<file path="src/rtl/fetch_sequencer_pkg.sv">
// fetch_sequencer_pkg: FSM states, PC-select codes and default widths shared by fetch, branch unit and decode.
package fetch_sequencer_pkg;
    localparam int AW_DEF = 8;
    localparam int IW_DEF = 16;
    typedef enum logic [1:0] {S_BOOT = 2'd0, S_FETCH = 2'd1, S_REDIR = 2'd2} state_e;
    typedef enum logic [1:0] {PC_HOLD = 2'd0, PC_INC = 2'd1, PC_TGT = 2'd2} pc_sel_e;
endpackage

</file>
<file path="src/rtl/fetch_sequencer_pc_next_mux.sv">
// pc_next_mux: next-PC selection between hold, sequential step and branch target.
module pc_next_mux
    import fetch_sequencer_pkg::*;
#(
    parameter int AW  = AW_DEF,
    parameter int INC = 1
) (
    input  logic [AW-1:0] pc,
    input  logic [AW-1:0] target,
    input  pc_sel_e       sel,
    output logic [AW-1:0] pc_next
);
    always_comb pc_next = sel == PC_TGT ? target : sel == PC_INC ? pc + AW'(INC) : pc;
endmodule

</file>
<file path="src/rtl/fetch_sequencer.sv">
// fetch_sequencer: owns the PC, issues instruction-memory reads and redirects fetch on taken branches.
module fetch_sequencer
    import fetch_sequencer_pkg::*;
#(
    parameter int            AW       = AW_DEF,
    parameter int            IW       = IW_DEF,
    parameter logic [AW-1:0] RESET_PC = '0,
    parameter int            INC      = 1
) (
    input  logic          clock,
    input  logic          reset_n,
    input  logic          branch_taken,
    input  logic [AW-1:0] branch_target,
    input  logic          stall,
    output logic          imem_req,
    output logic [AW-1:0] imem_addr,
    input  logic          imem_ack,
    input  logic [IW-1:0] imem_rdata,
    output logic [IW-1:0] instr_out,
    output logic          instr_valid,
    output logic [AW-1:0] pc_out,
    output logic          flush
);
    state_e        state_q, state_d;
    pc_sel_e       pc_sel;
    logic [AW-1:0] pc_q, pc_d, pc_out_q, pc_out_d;
    logic [IW-1:0] instr_q, instr_d;
    logic          valid_q, valid_d, flush_q, flush_d;

    assign imem_req    = state_q == S_FETCH && !stall;
    assign imem_addr   = pc_q;
    assign instr_out   = instr_q;
    assign instr_valid = valid_q;
    assign pc_out      = pc_out_q;
    assign flush       = flush_q;

    pc_next_mux #(.AW(AW), .INC(INC)) u_pc_next_mux (
        .pc      (pc_q),
        .target  (branch_target),
        .sel     (pc_sel),
        .pc_next (pc_d)
    );

    // A branch outranks an ack in the same cycle, so that word is dropped.
    always_comb begin
        state_d  = state_q;
        pc_sel   = PC_HOLD;
        instr_d  = instr_q;
        pc_out_d = pc_out_q;
        valid_d  = 1'b0;
        flush_d  = 1'b0;
        case (state_q)
            S_BOOT: state_d = S_FETCH;
            S_FETCH: begin
                if (branch_taken) begin
                    pc_sel  = PC_TGT;
                    flush_d = 1'b1;
                    state_d = S_REDIR;
                end else if (imem_ack && imem_req) begin
                    pc_sel   = PC_INC;
                    instr_d  = imem_rdata;
                    pc_out_d = pc_q;
                    valid_d  = 1'b1;
                end
            end
            S_REDIR: begin
                if (branch_taken) begin
                    pc_sel  = PC_TGT;
                    flush_d = 1'b1;
                end else begin
                    state_d = S_FETCH;
                end
            end
            default: state_d = S_BOOT;
        endcase
    end

    always_ff @(posedge clock or negedge reset_n) begin
        if (!reset_n) begin
            state_q  <= S_BOOT;
            pc_q     <= RESET_PC;
            instr_q  <= '0;
            pc_out_q <= RESET_PC;
            valid_q  <= 1'b0;
            flush_q  <= 1'b0;
        end else begin
            state_q  <= state_d;
            pc_q     <= pc_d;
            instr_q  <= instr_d;
            pc_out_q <= pc_out_d;
            valid_q  <= valid_d;
            flush_q  <= flush_d;
        end
    end
endmodule
</file>
<file path="config.mk">
export PLATFORM = asap7
export DESIGN_NAME = fetch_sequencer
export DESIGN_NICKNAME = d
export VERILOG_FILES = /design/src/rtl/fetch_sequencer_pkg.sv /design/src/rtl/fetch_sequencer_pc_next_mux.sv /design/src/rtl/fetch_sequencer.sv
export SDC_FILE = /design/constraint.sdc
export NUM_CORES = 1
export LEC_CHECK = 0
export BUFFER_PORTS_ARGS = -buffer_cell BUFx2_ASAP7_75t_R
export CAP_MARGIN = 10
export CELL_PAD_IN_SITES_DETAIL_PLACEMENT = 1
export CELL_PAD_IN_SITES_GLOBAL_PLACEMENT = 1
export CORE_ASPECT_RATIO = 0.9
export CORE_UTILIZATION = 36
export CORNER = WC
export CTS_CLUSTER_SIZE = 8
export DETAILED_ROUTE_END_ITERATION = 16
export PLACE_DENSITY = 0.75
export SLEW_MARGIN = 20
export SYNTH_ARGS = -nofsm -noshare
export SYNTH_HDL_FRONTEND = slang
export SYNTH_SLANG_ARGS = --single-unit
</file>
<file path="constraint.sdc">
# times in ps, capacitances in fF
create_clock -name clock -period 380 [get_ports clock]
set_input_delay 38 -clock clock [delete_from_list [all_inputs] [get_ports clock]]
set_output_delay 38 -clock clock [all_outputs]
set_load 10 [all_outputs]
</file>
==> metrics.md, run 1 <==
| Metric | Value |
|---|---|
| Clock Skew | `6.97 ps` |
| Clock root cell | `BUFx2` |
| Final setup violation count | `0` |
| DR WL M3 | `between 200 and 250 um` |
| Setup Buffers After CTS | `0` |
| Final #Nets | `324` |
| Congestion Overflow GR | `0` |
| TritonCTS clock tree | `built` |
| Core Footprint | `roughly 65 um2` |
| Highest clock rate | `approximately 2.7 GHz` |
| Primary FF master, synth | `DFFASRHQNx1` |
| # IOs | `64` |
| DRC | `0` |
| DR WL/cell | `approximately 1.5 um` |
| Initial DRT Pass Iterations | `3` |
| Post-synthesis area per instance | `around 0.14 um2` |
| Yosys warns | `1` |
| Cells after Synth | `roughly 170` |
| CTS H-tree depth | `2` |
| First-pass GRT wire length | `about 860 um` |
| Async S/R FF share, synth | `1.00` |
| Required @ worst endpoint | `~430 ps` |
| PnR Total Power | `approximately 0.56 mW` |
| DIE HEIGHT | `approximately 10 um` |
| Initial Util | `0.373` |
| IO Port Bufs | `63` |
| Max Transition Viols Final | `0` |
| Post-Syn Area | `24.3 um2` |
| Largest area contributor in the netlist | `DFFASRHQNx1` |
| Via-to-Cell Ratio | `about 5.4` |
| WL M4 | `roughly 57 um` |
| CP Class | `reg2reg` |
| ANT cells | `0` |
| Vias in the first global route | `1894` |
| Netlist cell types | `26` |
| Largest net degree at the start of global routing | `37` |
| Worst Hold Class | `in2reg` |
| CTS clk-pin slew, worst paths | `49 ps` |
| Vias | `about 1900` |
| Period utilization | `0.969` |
| Iteration-0 DRC Markers | `29` |
| Final number of hold-violating endpoints | `0` |
| Power per cell area | `around 16000 nW/um2` |
| Max-cap violation count | `0` |
| # fillers | `a little over 500` |
| CTS max path bufs | `2` |
| DRT Wirelength | `roughly 540 um` |
| DRT antenna net count | `0` |
| Worst VDD drop | `between 3 and 4 mV` |
| Area Growth Syn to Fin | `41.7%` |
| Critical Path Fanout Max | `17` |
| Die area | `between 100 and 150 um2` |
| Leakage dissipation | `roughly 340 nW` |
| Critical Path Source Type | `register` |
| Crit path DAT | `between 400 and 500 ps` |
| Cell row count | `28` |
| Post-synth top area share | `0.560` |
| Die Width | `between 10 and 15 um` |
| WL M2 | `between 200 and 250 um` |
| Tot GR Track Use | `0.0637` |
| Rel. slew slack | `0.720` |
| Clk Latency, worst-skew pair | `~77 ps` |
| Clk sinks | `36` |
| CTS buffer count | `5` |
| Routability cong. | `between 0.5 and 0.6` |
| Slew @ Worst Pin | `a little under 90 ps` |
| Outcome | `completed` |
| Share of cells above drive strength 1 | `0.436` |
| Post-synthesis sequential area ratio | `0.560` |
| Min Tclk post-route | `368 ps` |
| Detailed-placement wirelength estimate | `about 410 um` |
| Crit end category | `register` |
| Register bit total from synthesis | `36` |
| TNS Setup | `0 ps` |
| Synth top area cells | `DFFASRHQNx1, AO21x1, INVx1, AND2x2, AO32x1` |
==> cell usage after synthesis, types with 2 or more instances <==
cell,instances
DFFASRHQNx1,36
AO32x1,7
OR2x2,2
OA21x2,8
NAND2x1,8
INVx1,43
AND2x2,17
OR3x1,2
AO21x1,29
BUFx3,3
==> registers in the layout, summed over array words and instances (netlist names) <==
signal	cells
state_q	2
imem_addr	8
instr_out	16
instr_valid	1
pc_out	8
flush	1
==> through the flow <==
stage,util,instances,hold slack [ps],worst slack (ps),instance area [um2]
after floorplan,-,206,9.75,11.9,25.9
after global placement,0.498,331,85.2,17.6,32.5
after detailed placement,0.498,331,85.2,10.3,32.5
after CTS,0.511,340,1.11,4.57,33.4
after global routing,0.528,352,0.275,-0.400,34.5
final,0.528,352,7.50,11.9,34.5
==> cells in the final DEF, fill, tap and decap left out, types with 2 or more instances in the layout <==
cell         synthesis  layout
AO32x1               7       7
OR2x2                2       2
DFFASRHQNx1         36      36
AO21x1              29      29
AND2x2              17      17
INVx1               43      43
OR3x1                2       2
BUFx2                1      86
BUFx6f               1       3
OA21x2               8       8
NAND2x1              8       8
TIEHIx1              1      36
BUFx3                3       3
BUFx8                0       2
==> final cells by class <==
type	count	area [um2]	area share
clock buffers	7	0.714	0.0207
clock inverters	1	0.0729	0.00211
repair buffers	88	6.81	0.197
flip-flops and latches	36	13.6	0.395
tie cells	36	1.57	0.0456
inverters	44	2.03	0.0587
well taps	56	1.63	0.0473
multi-input cells	84	8.03	0.233
==> where the power goes <==
group | internal (mW) | switching, mW
Clock | 0.0252 | 0.0285
Sequential | 0.146 | 0.0176
Combinational | 0.104 | 0.234
==> cells by family (layout without fill, tap and decap cells) <==
kind of cell	count (synthesis)	in the layout	share of synthesized area
AO/OA/AOI/OAI	46	46	0.181
adder cells (fa/ha/maj)	1	1	0.00539
AND/OR/NAND/NOR	36	36	0.137
XOR/XNOR	1	1	0.00659
buffers and inverters	50	140	0.108
flip-flops	36	36	0.560
other	1	36	0.00180
==> worst paths after layout <==
check / startpoint / endpoint / slack [ps] / cells past startpoint
hold reg to reg: instr_out[7] / instr_out[7] / 101 / 2
setup reg to reg: state_q[0] / instr_out[15] / 12 / 5
max in group asynchronous: reset_n / instr_out[15] / 315 / 4
hold / removal: imem_rdata[2] / instr_out[2] / 8 / 3
setup / recovery: state_q[0] / instr_out[15] / 12 / 5
min in group asynchronous: reset_n / pc_out[2] / 20 / 4
==> layer usage <==
layer / track usage / vias to the layer above / share of wire
M1: - / 746 / -
M2: 0.152 / 990 / 0.40
M3: 0.108 / 112 / 0.43
M4: 0.0315 / 38 / 0.11
M5: 0.0263 / 0 / 0.056
M6: 0 / 0 / 0
M7: 0 / - / 0
==> critical path: stages (launching register included) <==
cell         delay (ps)
DFFASRHQNx1         102
OR5x1               105
INVx8                37
BUFx6f               40
AND2x2               33
AO21x1               22
==> what timing repair did <==
| action | CTS | global route |
|---|---|---|
| endpoints found under the hold margin | 1 | 17 |
| resized for setup | 0 | 3 |
| hold buffers | 1 | 10 |
| endpoints found under the setup margin | 0 | 8 |
(Power assumes the default switching activity.)
==> run 2: changes to the inputs <==
--- a/constraint.sdc
+++ b/constraint.sdc
@@ -3,3 +3,3 @@
 set_input_delay 38 -clock clock [delete_from_list [all_inputs] [get_ports clock]]
 set_output_delay 38 -clock clock [all_outputs]
-set_load 10 [all_outputs]
+set_load 0.5 [all_outputs]
==> metrics.md, run 2 (synthesized netlist as in run 1, its figures left out) <==
| Metric | Value |
|---|---|
| DRT Wirelength | `about 540 um` |
| DR WL/cell | `approximately 1.5 um` |
| Period utilization | `0.969` |
| First-pass GRT wire length | `about 860 um` |
| TNS Setup | `0 ps` |
| CTS max path bufs | `2` |
| Crit end category | `register` |
| Die Width | `10.7 um` |
| Tot GR Track Use | `0.0637` |
| Rel. slew slack | `0.720` |
| # fillers | `514` |
| Final #Nets | `~320` |
| Die area | `roughly 100 um2` |
| Vias | `around 1900` |
| CP Class | `reg2reg` |
| Max Transition Viols Final | `0` |
| ANT cells | `0` |
| Largest register FFs | `16` |
| Outcome | `completed` |
| DIE HEIGHT | `about 9.8 um` |
| Critical Path Fanout Max | `17` |
| CTS buffer count | `5` |
| DRT antenna net count | `0` |
| Highest clock rate | `roughly 2.7 GHz` |
| Initial DRT Pass Iterations | `3` |
| Via-to-Cell Ratio | `5.36` |
| PnR Total Power | `~0.4 mW` |
| Congestion Overflow GR | `0` |
| Clock root cell | `BUFx2` |
| Pre-CTS setup slack | `~10 ps` |
| Iteration-0 DRC Markers | `29` |
| Initial Util | `0.373` |
| Final setup violation count | `0` |
| Placed Area | `roughly 33 um2` |
| Crit path DAT | `419 ps` |
| Area Growth Syn to Fin | `41.7%` |
| Power per cell area | `between 10000 and 15000 nW/um2` |
| Largest net degree at the start of global routing | `37` |
| Clock Skew | `between 6 and 7 ps` |
| Cell row count | `28` |
| Worst Hold Class | `in2reg` |
| DRC | `0` |
| Clk Latency, worst-skew pair | `77 ps` |
| Worst VDD drop | `2.11 mV` |
| Post-route setup slack | `approximately 12 ps` |
| Dpl cells | `about 330` |
| Detailed-placement wirelength estimate | `just over 400 um` |
| Min Tclk post-route | `about 370 ps` |
| Post-route cell area | `around 34 um2` |
| Final number of hold-violating endpoints | `0` |
| Routability cong. | `0.535` |
| Fin cells | `352` |
| Commonest non-fill, non-tap cell in the layout | `BUFx2` |
| Commonest cells after routing, fill and taps aside | `BUFx2, INVx1, DFFASRHQNx1, TIEHIx1, AO21x1` |
| Setup Buffers After CTS | `0` |
| Required @ worst endpoint | `431 ps` |
| Vias in the first global route | `about 1900` |
| Share of cells above drive strength 1 | `0.436` |
| Max-cap violation count | `0` |
| CTS H-tree depth | `2` |
| CTS clk-pin slew, worst paths | `around 50 ps` |
| Clk sinks | `36` |
| Critical Path Source Type | `register` |
| IO Port Bufs | `63` |
| TritonCTS clock tree | `built` |
| Core Footprint | `approximately 65 um2` |
| Leakage dissipation | `approximately 340 nW` |
| # IOs | `64` |
| Slew @ Worst Pin | `89.5 ps` |
[run 2: cell type report]
| type | instances | area (um2) | share of cell area |
|---|---|---|---|
| sequential | 36 | 13.6 | 0.396 |
| multi-input combinational | 84 | 8.03 | 0.233 |
| timing repair buffer | 88 | 6.79 | 0.197 |
| inverter | 44 | 2.03 | 0.0587 |
| tap | 56 | 1.63 | 0.0473 |
| tie | 36 | 1.57 | 0.0456 |
| clock buffer | 7 | 0.714 | 0.0207 |
| clock inverter | 1 | 0.0729 | 0.00211 |
[run 2: final timing paths]
path                       depth (start not counted)             to  slack [ps]     startpoint
min in group asynchronous                          4      pc_out[2]          20        reset_n
hold / removal                                     3   instr_out[2]           8  imem_rdata[2]
setup / recovery                                   5  instr_out[15]          12     state_q[0]
max in group asynchronous                          4  instr_out[15]         315        reset_n
hold reg to reg                                    2   instr_out[7]         101   instr_out[7]
setup reg to reg                                   5  instr_out[15]          12     state_q[0]
[run 2: power breakdown]
group          switching [mW]  leakage (nW)  internal [mW]  total, mW
Combinational          0.0799           242          0.101      0.181
Clock                  0.0285          12.4         0.0252     0.0537
Sequential             0.0176          84.7          0.146      0.164
Total                   0.126           339          0.273      0.399
[run 2: critical path, cell delays in order (launching register included)]
cell	delay, ps
DFFASRHQNx1	102
OR5x1	105
INVx8	37
BUFx6f	40
AND2x2	33
AO21x1	22
[run 2: through the flow]
step	hold slack, ps	util
after floorplan	9.75	-
after global placement	85.2	0.498
after detailed placement	85.2	0.498
after global routing	0.275	0.528
after CTS	1.11	0.511
final	7.50	0.528
[run 2: repair_timing]
item	4_1_cts	5_1_grt
endpoints found under the hold margin	1	17
resized for setup	0	2
hold buffers	1	10
endpoints found under the setup margin	0	7
[run 2: per-layer routing]
layer	global-route usage	wire length [um]	vias to the layer above
M7	0	0	-
M1	-	-	746
M6	0	0	0
M5	0.0263	30	0
M3	0.108	230	112
M4	0.0315	57	38
M2	0.152	217	990
==> run 3: changes to the inputs <==
Settings changed: CELL_PAD_IN_SITES_DETAIL_PLACEMENT 1 to unset, CELL_PAD_IN_SITES_GLOBAL_PLACEMENT 1 to unset, CORE_UTILIZATION 36 to 45, PLACE_DENSITY 0.75 to 0.73.
==> metrics.md, run 3 (synthesized netlist as in run 1, its figures left out) <==
| Metric | Value |
|---|---|
| Cell row count | `25` |
| CTS max path bufs | `2` |
| Max-cap violation count | `0` |
| Power per cell area | `11700 nW/um2` |
| Post-route setup slack | `approximately 11 ps` |
| Clock root cell | `BUFx2` |
| DRC | `0` |
| IO Port Bufs | `between 60 and 70` |
| TritonCTS clock tree | `built` |
| Commonest non-fill, non-tap cell in the layout | `BUFx2` |
| DR WL/cell | `between 1 and 1.5 um` |
| Die area | `about 88 um2` |
| Core Footprint | `52.1 um2` |
| Area Growth Syn to Fin | `37.8%` |
| Detailed-placement wirelength estimate | `~380 um` |
| Commonest cells after routing, fill and taps aside | `BUFx2, INVx1, DFFASRHQNx1, TIEHIx1, AO21x1` |
| Largest net degree at the start of global routing | `37` |
| R2r setup slk | `around 11 ps` |
| WL M2 | `179 um` |
| Outcome | `completed` |
| Die Width | `9.75 um` |
| First-pass GRT wire length | `roughly 790 um` |
| Leakage dissipation | `326 nW` |
| Iteration-0 DRC Markers | `39` |
| Required @ worst endpoint | `429 ps` |
| CTS clk-pin slew, worst paths | `between 40 and 50 ps` |
| Highest clock rate | `between 2 and 3 GHz` |
| DR WL M3 | `237 um` |
| Min Tclk post-route | `between 300 and 400 ps` |
| Clk sinks | `36` |
| Initial DRT Pass Iterations | `4` |
| ANT cells | `0` |
| DRT antenna net count | `0` |
| Vias | `1891` |
| Clk Latency, worst-skew pair | `about 75 ps` |
| Worst VDD drop | `between 2 and 3 mV` |
| Clock Skew | `~6.6 ps` |
| Final number of hold-violating endpoints | `0` |
| Crit path DAT | `between 400 and 500 ps` |
| Vias in the first global route | `between 1500 and 2000` |
| CTS buffer count | `5` |
| Unrepaired setup endpoints after global routing | `no` |
| Reg-to-Reg End | `instr_out[6]` |
| WL M4 | `between 40 and 50 um` |
| Rel. slew slack | `0.708` |
| Max Transition Viols Final | `0` |
| CTS H-tree depth | `2` |
| TNS Setup | `0 ps` |
| DRT Wirelength | `approximately 500 um` |
| Slew @ Worst Pin | `93.5 ps` |
| WHS Path Cells | `3` |
| Via-to-Cell Ratio | `roughly 5.6` |
| Initial Util | `0.467` |
| Worst-case hold path end point | `instr_out[7]` |
| Hold wc startpoint | `imem_rdata[7]` |
| Tot GR Track Use | `0.0703` |
| Congestion Overflow GR | `0` |
| DIE HEIGHT | `approximately 9.0 um` |
| R2R depth | `6` |
| # IOs | `64` |
| Worst r2r src | `state_q[1]` |
| Setup Buffers After CTS | `0` |
| Routability cong. | `approximately 0.53` |
| Final setup violation count | `0` |
| CP Class | `reg2reg` |
| Critical Path Source Type | `register` |
| Share of cells above drive strength 1 | `0.424` |
| Largest register FFs | `16` |
| Critical Path Fanout Max | `20` |
| Final #Nets | `316` |
| Pre-CTS setup slack | `around 9.7 ps` |
| Crit end category | `register` |
| Worst Hold Class | `in2reg` |
| Period utilization | `0.971` |
==> run 3: changes by cell type in the layout (fill, tap and decap cells not counted), sizes merged <==
cell | before | now
INV | 45 | 44
BUF | 95 | 88
==> run 3: routing by layer <==
layer / track usage / vias up / share of wire
M7: 0 / - / 0
M6: 0 / 0 / 0
M5: 0.0382 / 0 / 0.078
M4: 0.0298 / 51 / 0.082
M3: 0.135 / 112 / 0.48
M2: 0.143 / 998 / 0.36
M1: - / 730 / -
==> run 3: how the worst max path moves through the flow <==
stage	startpoint	end	slack, ps
after floorplan	state_q[0]	imem_addr[2]	13
after global placement	state_q[1]	instr_out[7]	17
after detailed placement	state_q[1]	instr_out[12]	10
after CTS	state_q[1]	instr_out[6]	5
after global routing	state_q[1]	instr_out[3]	2
final	state_q[1]	instr_out[6]	11
==> run 3: what timing repair did <==
item                                   4_1_cts  5_1_grt
hold buffers                                 1        3
endpoints found under the hold margin        1       13
setup endpoints to repair                    0       16
gates resized for setup                      0        1
==> run 3: layout make-up <==
cell class                      count  area (um2)
Clock buffer                        8       0.685
Fill cell                         308        18.6
Inverter                           44        2.03
Multi-Input combinational cell     84        8.05
Sequential cell                    36        13.6
Tap cell                           50        1.46
Tie cell                           36        1.57
Timing Repair Buffer               80        6.12
==> run 3: metrics by stage <==
stage	instance area, um2	instances	hold slack [ps]	utilization	power [mW]
4_1_cts	33.0	333	4.38	0.634	0.393
6_report	33.6	338	7.07	0.644	0.392
2_1_floorplan	25.9	206	9.75	-	0.275
3_3_place_gp	32.3	324	84.4	0.619	0.344
3_5_place_dp	32.3	324	84.8	0.619	0.346
5_1_grt	33.6	338	1.68	0.644	0.408
==> run 3: worst max-delay path: stages (launching register included) <==
cell and delay, ps:
DFFASRHQNx1 98, INVx1 16, OR5x2 97, INVx8 33, BUFx6f 41, AND2x2 32, AO21x1 23
==> run 3: report_power, final <==
group	internal (mW)	switching, mW
clock network	0.0214	0.0270
logic	0.100	0.0794
registers	0.146	0.0178
total	0.268	0.124
